$ cat config.mk
export PLATFORM = asap7
export DESIGN_NAME = uart_tx_serializer
export DESIGN_NICKNAME = d
export VERILOG_FILES = /design/src/rtl/uart_tx_serializer.sv
export SDC_FILE = /design/constraint.sdc
export NUM_CORES = 1
export LEC_CHECK = 0
export BUFFER_PORTS_ARGS = -buffer_cell BUFx2_ASAP7_75t_R
export CAP_MARGIN = 20
export CELL_PAD_IN_SITES_DETAIL_PLACEMENT = 1
export CELL_PAD_IN_SITES_GLOBAL_PLACEMENT = 1
export CORE_UTILIZATION = 47
export CORNER = BC
export CTS_BUF_LIST = BUFx4_ASAP7_75t_R
export DETAILED_ROUTE_END_ITERATION = 8
export PLACE_DENSITY = 0.8
export REMOVE_ABC_BUFFERS = 1
export SYNTH_ARGS = -nofsm -noshare
export SYNTH_HDL_FRONTEND = slang
export SYNTH_SLANG_ARGS = --single-unit
$ cat constraint.sdc
# times in ps, capacitances in fF
create_clock -name clk -period 243 [get_ports clk]
set_input_delay 60.75 -clock clk [delete_from_list [all_inputs] [get_ports clk]]
set_output_delay 60.75 -clock clk [all_outputs]
set_load 0.5 [all_outputs]
$ cat src/rtl/uart_tx_serializer.sv
// UART transmit serializer: accepts a parallel word over valid/ready and
// frames it as start bit, DATA_WIDTH data bits, optional parity bit and
// one or two stop bits, each held for CLKS_PER_BIT clocks.
module uart_tx_serializer #(
  parameter int DATA_WIDTH   = 8,
  parameter int CLKS_PER_BIT = 16,
  parameter int PARITY_MODE  = 0,
  parameter int STOP_BITS    = 1,
  parameter int MSB_FIRST    = 0
) (
  input  logic                  clk,
  input  logic                  reset,
  input  logic [DATA_WIDTH-1:0] din,
  input  logic                  din_valid,
  output logic                  din_ready,
  output logic                  ser_out,
  output logic                  busy,
  output logic                  done
);

  if (DATA_WIDTH < 5 || DATA_WIDTH > 9) begin : g_bad_data_width
    $error("uart_tx_serializer: DATA_WIDTH must be 5..9");
  end
  if (CLKS_PER_BIT < 2) begin : g_bad_clks_per_bit
    $error("uart_tx_serializer: CLKS_PER_BIT must be >= 2");
  end
  if (PARITY_MODE < 0 || PARITY_MODE > 2) begin : g_bad_parity_mode
    $error("uart_tx_serializer: PARITY_MODE must be 0, 1 or 2");
  end
  if (STOP_BITS != 1 && STOP_BITS != 2) begin : g_bad_stop_bits
    $error("uart_tx_serializer: STOP_BITS must be 1 or 2");
  end

  localparam int BW       = (CLKS_PER_BIT > 2) ? $clog2(CLKS_PER_BIT) : 1;
  localparam int IW       = $clog2(DATA_WIDTH);
  localparam bit HAS_PAR  = (PARITY_MODE != 0);
  localparam bit ODD_PAR  = (PARITY_MODE == 2);
  localparam bit MSB_SEND = (MSB_FIRST != 0);

  typedef enum logic [2:0] {
    IDLE,
    START,
    DATA,
    PARITY,
    STOP
  } state_t;

  state_t                state;
  state_t                state_nx;
  logic [BW-1:0]         baud_cnt;
  logic [IW-1:0]         bit_cnt;
  logic [DATA_WIDTH-1:0] shreg;
  logic                  parity_q;
  logic                  ser_nx;
  logic                  done_nx;
  logic                  accept;
  logic                  baud_tc;
  logic                  last_data;
  logic                  last_stop;
  logic                  first_bit;
  logic                  next_bit;

  assign din_ready = (state == IDLE);
  assign busy      = (state != IDLE);
  assign accept    = din_valid && din_ready;
  assign baud_tc   = (baud_cnt == BW'(CLKS_PER_BIT - 1));
  assign last_data = (bit_cnt == IW'(DATA_WIDTH - 1));
  assign last_stop = (bit_cnt == IW'(STOP_BITS - 1));
  // ser_out is registered, so the bit about to go out is looked up one
  // shift ahead: first_bit before any shift, next_bit after the pending one.
  assign first_bit = MSB_SEND ? shreg[DATA_WIDTH-1] : shreg[0];
  assign next_bit  = MSB_SEND ? shreg[DATA_WIDTH-2] : shreg[1];

  // State and registered outputs
  always_ff @(posedge clk) begin
    if (reset) begin
      state   <= IDLE;
      ser_out <= 1'b1;
      done    <= 1'b0;
    end else begin
      state   <= state_nx;
      ser_out <= ser_nx;
      done    <= done_nx;
    end
  end

  // Next-state logic: advance only at baud terminal count
  always_comb begin
    state_nx = state;
    case (state)
      IDLE:    if (accept) state_nx = START;
      START:   if (baud_tc) state_nx = DATA;
      DATA:    if (baud_tc && last_data) state_nx = HAS_PAR ? PARITY : STOP;
      PARITY:  if (baud_tc) state_nx = STOP;
      STOP:    if (baud_tc && last_stop) state_nx = IDLE;
      default: state_nx = IDLE;
    endcase
  end

  // Output logic: next serial level and end-of-frame pulse
  always_comb begin
    ser_nx  = ser_out;
    done_nx = 1'b0;
    case (state)
      IDLE:    ser_nx = accept ? 1'b0 : 1'b1;
      START:   if (baud_tc) ser_nx = first_bit;
      DATA: begin
        if (baud_tc) begin
          if (last_data) ser_nx = HAS_PAR ? parity_q : 1'b1;
          else           ser_nx = next_bit;
        end
      end
      PARITY:  if (baud_tc) ser_nx = 1'b1;
      STOP: begin
        ser_nx  = 1'b1;
        done_nx = baud_tc && last_stop;
      end
      default: ser_nx = 1'b1;
    endcase
  end

  // Datapath: baud counter, bit/stop counter, shift register, parity latch
  always_ff @(posedge clk) begin
    if (reset) begin
      baud_cnt <= '0;
      bit_cnt  <= '0;
      shreg    <= '0;
      parity_q <= 1'b0;
    end else if (state == IDLE) begin
      baud_cnt <= '0;
      bit_cnt  <= '0;
      if (accept) begin
        shreg    <= din;
        parity_q <= (^din) ^ ODD_PAR;
      end
    end else begin
      baud_cnt <= baud_tc ? '0 : baud_cnt + BW'(1);
      if (baud_tc) begin
        case (state)
          DATA: begin
            bit_cnt <= last_data ? '0 : bit_cnt + IW'(1);
            shreg   <= MSB_SEND ? {shreg[DATA_WIDTH-2:0], 1'b0}
                                : {1'b0, shreg[DATA_WIDTH-1:1]};
          end
          STOP:    bit_cnt <= last_stop ? '0 : bit_cnt + IW'(1);
          default: ;
        endcase
      end
    end
  end

endmodule

Yosys cells after proc, flatten, opt, wreduce, memory -nomap -nowiden
Index checks and enable logic that the tools add are counted.
W data, S select, Z words.
{ "totals": {"input_bits": 11, "wordCells": 56, "register_bits": 20, "output_inout_bits": 4} }
{ "classes": {"n_addsub": 2, "n_reduce_logical": 16, "n_eq_ne": 12, "bitwise_logic": 1, "muxes": 19} }
{ "ops": {"columns": ["operator", "n"], "rows": [
  ["$mux W8", 4],
  ["$mux W3", 7],
  ["$pmux W3 S5", 1],
  ["$ne A2 B2 Y1 const B", 5],
  ["$eq A3 B2 Y1 const B", 2],
  ["$eq A3 B3 Y1 const B", 2],
  ["$logic_not A3 Y1", 2],
  ["$pmux W3 S2", 1],
  ["$reduce_and A3 Y1", 2],
  ["$reduce_bool A2 Y1", 3],
  ["$mux W1", 5],
  ["$reduce_and A5 Y1", 1],
  ["$add A4 B1 Y4 const B", 1],
  ["$eq A4 B4 Y1 const B", 1],
  ["$pmux W1 S4", 1],
  ["$reduce_or A2 Y1", 2],
  ["$add A3 B1 Y3 const B", 1],
  ["$eq A3 B1 Y1 const B", 1],
  ["$logic_and A1 B1 Y1", 3],
  ["$reduce_bool A3 Y1", 1],
  ["$reduce_or A3 Y1", 1],
  ["$ne A2 B1 Y1 const B", 1],
  ["$reduce_and A2 Y1", 1],
  ["$not A1 Y1", 1]
]} }

Logic depth before layout (Yosys ltp)
{ "depth": {"ltp_word": 4, "depth_mapped": 9, "depth_no_buf": 6} }

Worst setup path before layout
Ideal clock, no wire load.
{ "synth_path": {"path_kind": "reg2out", "start": "reg state[2]", "end": "out din_ready", "arrival_ps": 135.5, "path_buffers": 3, "path_stages_with_launch": 7, "setup_slack_ps": 46.7, "required_ps": 182.2, "path_cell_list": "DFFHQNx1 INVx1 OR2x2 BUFx6f INVx4 BUFx6f BUFx3"} }
{ "synth_between": {"elab_chain_cells": 1} }
{ "synth_lines": {"columns": ["element", "line", "source"], "rows": [
  ["from (decl)", "48", "state_t state;"],
  ["from (signal assigned)", "81", "state <= state_nx;"],
  ["$logic_not A3 Y1", "63", "assign din_ready = (state == IDLE);"],
  ["to (decl)", "15", "output logic din_ready,"]
]} }
Every way passes these cells.

Worst setup path in the final report
Ends and elaborated chain as after synthesis.

==> metrics.txt <==
status=finished, final reports clean; drt drc=0; max capacitance violation total=0; Arrival @ worst endpoint=171 ps; Seq/Total Area, Yosys=37.63%; Post-layout nets=140; VDD IR max=0.01527 V; crit share post-route=a little over nine tenths; Bufs and invs on worst path=3; antenna-violating nets left=0; worst slack, placed=roughly 36 ps; Die Ht=7.742 um; drt first pass iters=2; vias per cell=6.554; Post-DP HPWL=232.3 um; Rel. slew slack=around four fifths; Starting Density=approximately 51%; Final setup viols=0; DP Area=17.26 um2; CP delay by family, top=flip-flops; CTS Buf Count=3; CP Cell Sequence=INVx1 > OR2x2 > INVx4 > BUFx2; final instance area=17.64 um2; Total Power=0.5475 mW; CTS tree=built; setup ws final=approximately 11 ps; power per cell area=roughly 31,000 nW/um2; CP endpoint kind=primary output; Hold Buf Count CTS=0; LEAKAGE=9.663 nW; CP max FO=12; DR vias=1,101; Max clock buf depth=2; CTS sink count=20; share of layout cells above drive strength 1=32.81%; endpoints failing hold=0; critical path's slowest cell=DFFHQNx1; WS Path Type=register to primary output; FMAX=roughly 4300 MHz; WL final=295 um; measured slew at the worst slew-check pin=~60 ps; library cells used by synthesis=26; Post-CTS Setup Repair Bufs=0; Data required, critical path=~180 ps; Max Slew Vio Count=0; die area=59.94 um2; worst stage delay on the critical path=54 ps; root buf cell=BUFx4; pin count of the biggest net entering global routing=13; Seq cells post-synth=20; Rows=20; ANT cells=0; port buffer count=14; All-Layer GR Usage=about 6.5%; top-area cell type share of the netlist area=a little under two fifths; latest clock arrival within the worst-skew pair=39 ps; vias in the first global route=1,067; largest cells by area after synthesis=DFFHQNx1, AOI211x1, AND3x1; GPL Wtd Cong=0.4761; Avg Cell Area, Syn=0.1372 um2; # IOs=15; Worst Hold Class=register to register; DIE WIDTH=7.742 um; drt wl/cell=1.756 um; aggregate negative setup slack=0 ps; Syn Inst Count=113; RSZ-0062 raised after global routing=no; skew final=1.608 ps; mapped cell area=around 15 um2; min Tclk post-route=231.8 ps; clock-pin slew on the worst setup and hold paths=18 ps; Yosys top cell by area=DFFHQNx1; total grt overflow=0; DR iter-0 viols=23; startpoint types=register; CORE AREA=30.62 um2; Post-Route Utilization=57.62%; post_cts resized=0; H-tree depth=1; synth-to-layout area growth=13.83%; first-pass GRT wire length=490 um; warning count from the yosys run=1
[final timing paths]
path | start | end | slack, ps | cells past startpoint
min | shreg[5]$_SDFFE_PP0P_ | shreg[5]$_SDFFE_PP0P_ | 41 | 1
min reg2reg | shreg[5]$_SDFFE_PP0P_ | shreg[5]$_SDFFE_PP0P_ | 41 | 1
max | state[2]$_SDFFE_PP0P_ | din_ready | 11 | 4
max reg2reg | state[2]$_SDFFE_PP0P_ | shreg[3]$_SDFFE_PP0P_ | 29 | 6
[area by class of cell]
cell class	count	area, um2
fillers	228	12.98
multi-input cells	78	8.544
flip-flops and latches	20	5.832
repair buffers	17	1.283
well taps	40	1.166
inverters	9	0.4374
clock buffers	3	0.3062
clock inverters	1	0.07290
[sequential cells by signal (all words and copies together) (netlist names)]
| name | flops |
|---|---|
| shreg | 8 |
| baud_cnt | 4 |
| done | 1 |
| bit_cnt | 3 |
| state | 3 |
| ser_out | 1 |
[power breakdown]
group | internal (mW) | switching (mW)
Sequential | 0.180 | 0.0300
Combinational | 0.121 | 0.143
Clock | 0.0319 | 0.0414
Total | 0.333 | 0.214
[placed cells by master, fill, tap and decap left out, drive strengths merged]
| master | count |
|---|---|
| AND2 | 3 |
| AND3 | 12 |
| AND4 | 1 |
| AO21 | 1 |
| AO32 | 3 |
| AOI21 | 2 |
| AOI211 | 8 |
| AOI22 | 1 |
| BUF | 20 |
| DFFHQN | 20 |
| INV | 10 |
| NAND2 | 11 |
| NOR2 | 5 |
| NOR3 | 2 |
| OA21 | 3 |
| OA211 | 8 |
| OAI21 | 5 |
| OR2 | 3 |
| OR3 | 6 |
| OR4 | 2 |
| XNOR2 | 1 |
| XOR2 | 1 |
[per-stage QoR]
step                hold slack, ps  cells
CTS                          41.29    168
global placement             39.61    164
finish                       41.02    168
floorplan                    37.96    107
global route                 41.97    168
detailed placement           40.90    164
[kinds of logic (layout without fill, tap and decap cells)]
logic type,after synthesis,after routing,synth area share [%]
compound gates,31,31,26.06
xor+xnor,2,2,2.070
flops,20,20,37.63
simple gates,45,45,27.00
buf+inv,15,30,7.244
[metal layers]
layer | GRT usage (%) | vias up | wire, um
M7 | 0 | - | 0
M6 | 0 | 0 | 0
M5 | 2.718 | 0 | 10
M4 | 2.032 | 12 | 21
M3 | 13.63 | 49 | 150
M2 | 13.23 | 607 | 113
M1 | - | 433 | -
[synthesized netlist by cell type]
| master | count |
|---|---|
| AND2x2 | 3 |
| AND3x1 | 12 |
| AND4x1 | 1 |
| AO21x1 | 1 |
| AO32x1 | 3 |
| AOI211x1 | 8 |
| AOI21x1 | 2 |
| AOI22x1 | 1 |
| BUFx2 | 1 |
| BUFx3 | 2 |
| BUFx6f | 3 |
| DFFHQNx1 | 20 |
| INVx1 | 8 |
| INVx4 | 1 |
| NAND2x1 | 10 |
| NAND2x2 | 1 |
| NOR2x1 | 5 |
| NOR3x1 | 2 |
| OA211x2 | 8 |
| OA21x2 | 3 |
| OAI21x1 | 5 |
| OR2x2 | 3 |
| OR3x1 | 6 |
| OR4x1 | 2 |
| XNOR2x2 | 1 |
| XOR2x2 | 1 |
Note: power is estimated with default switching activity, not from simulation.
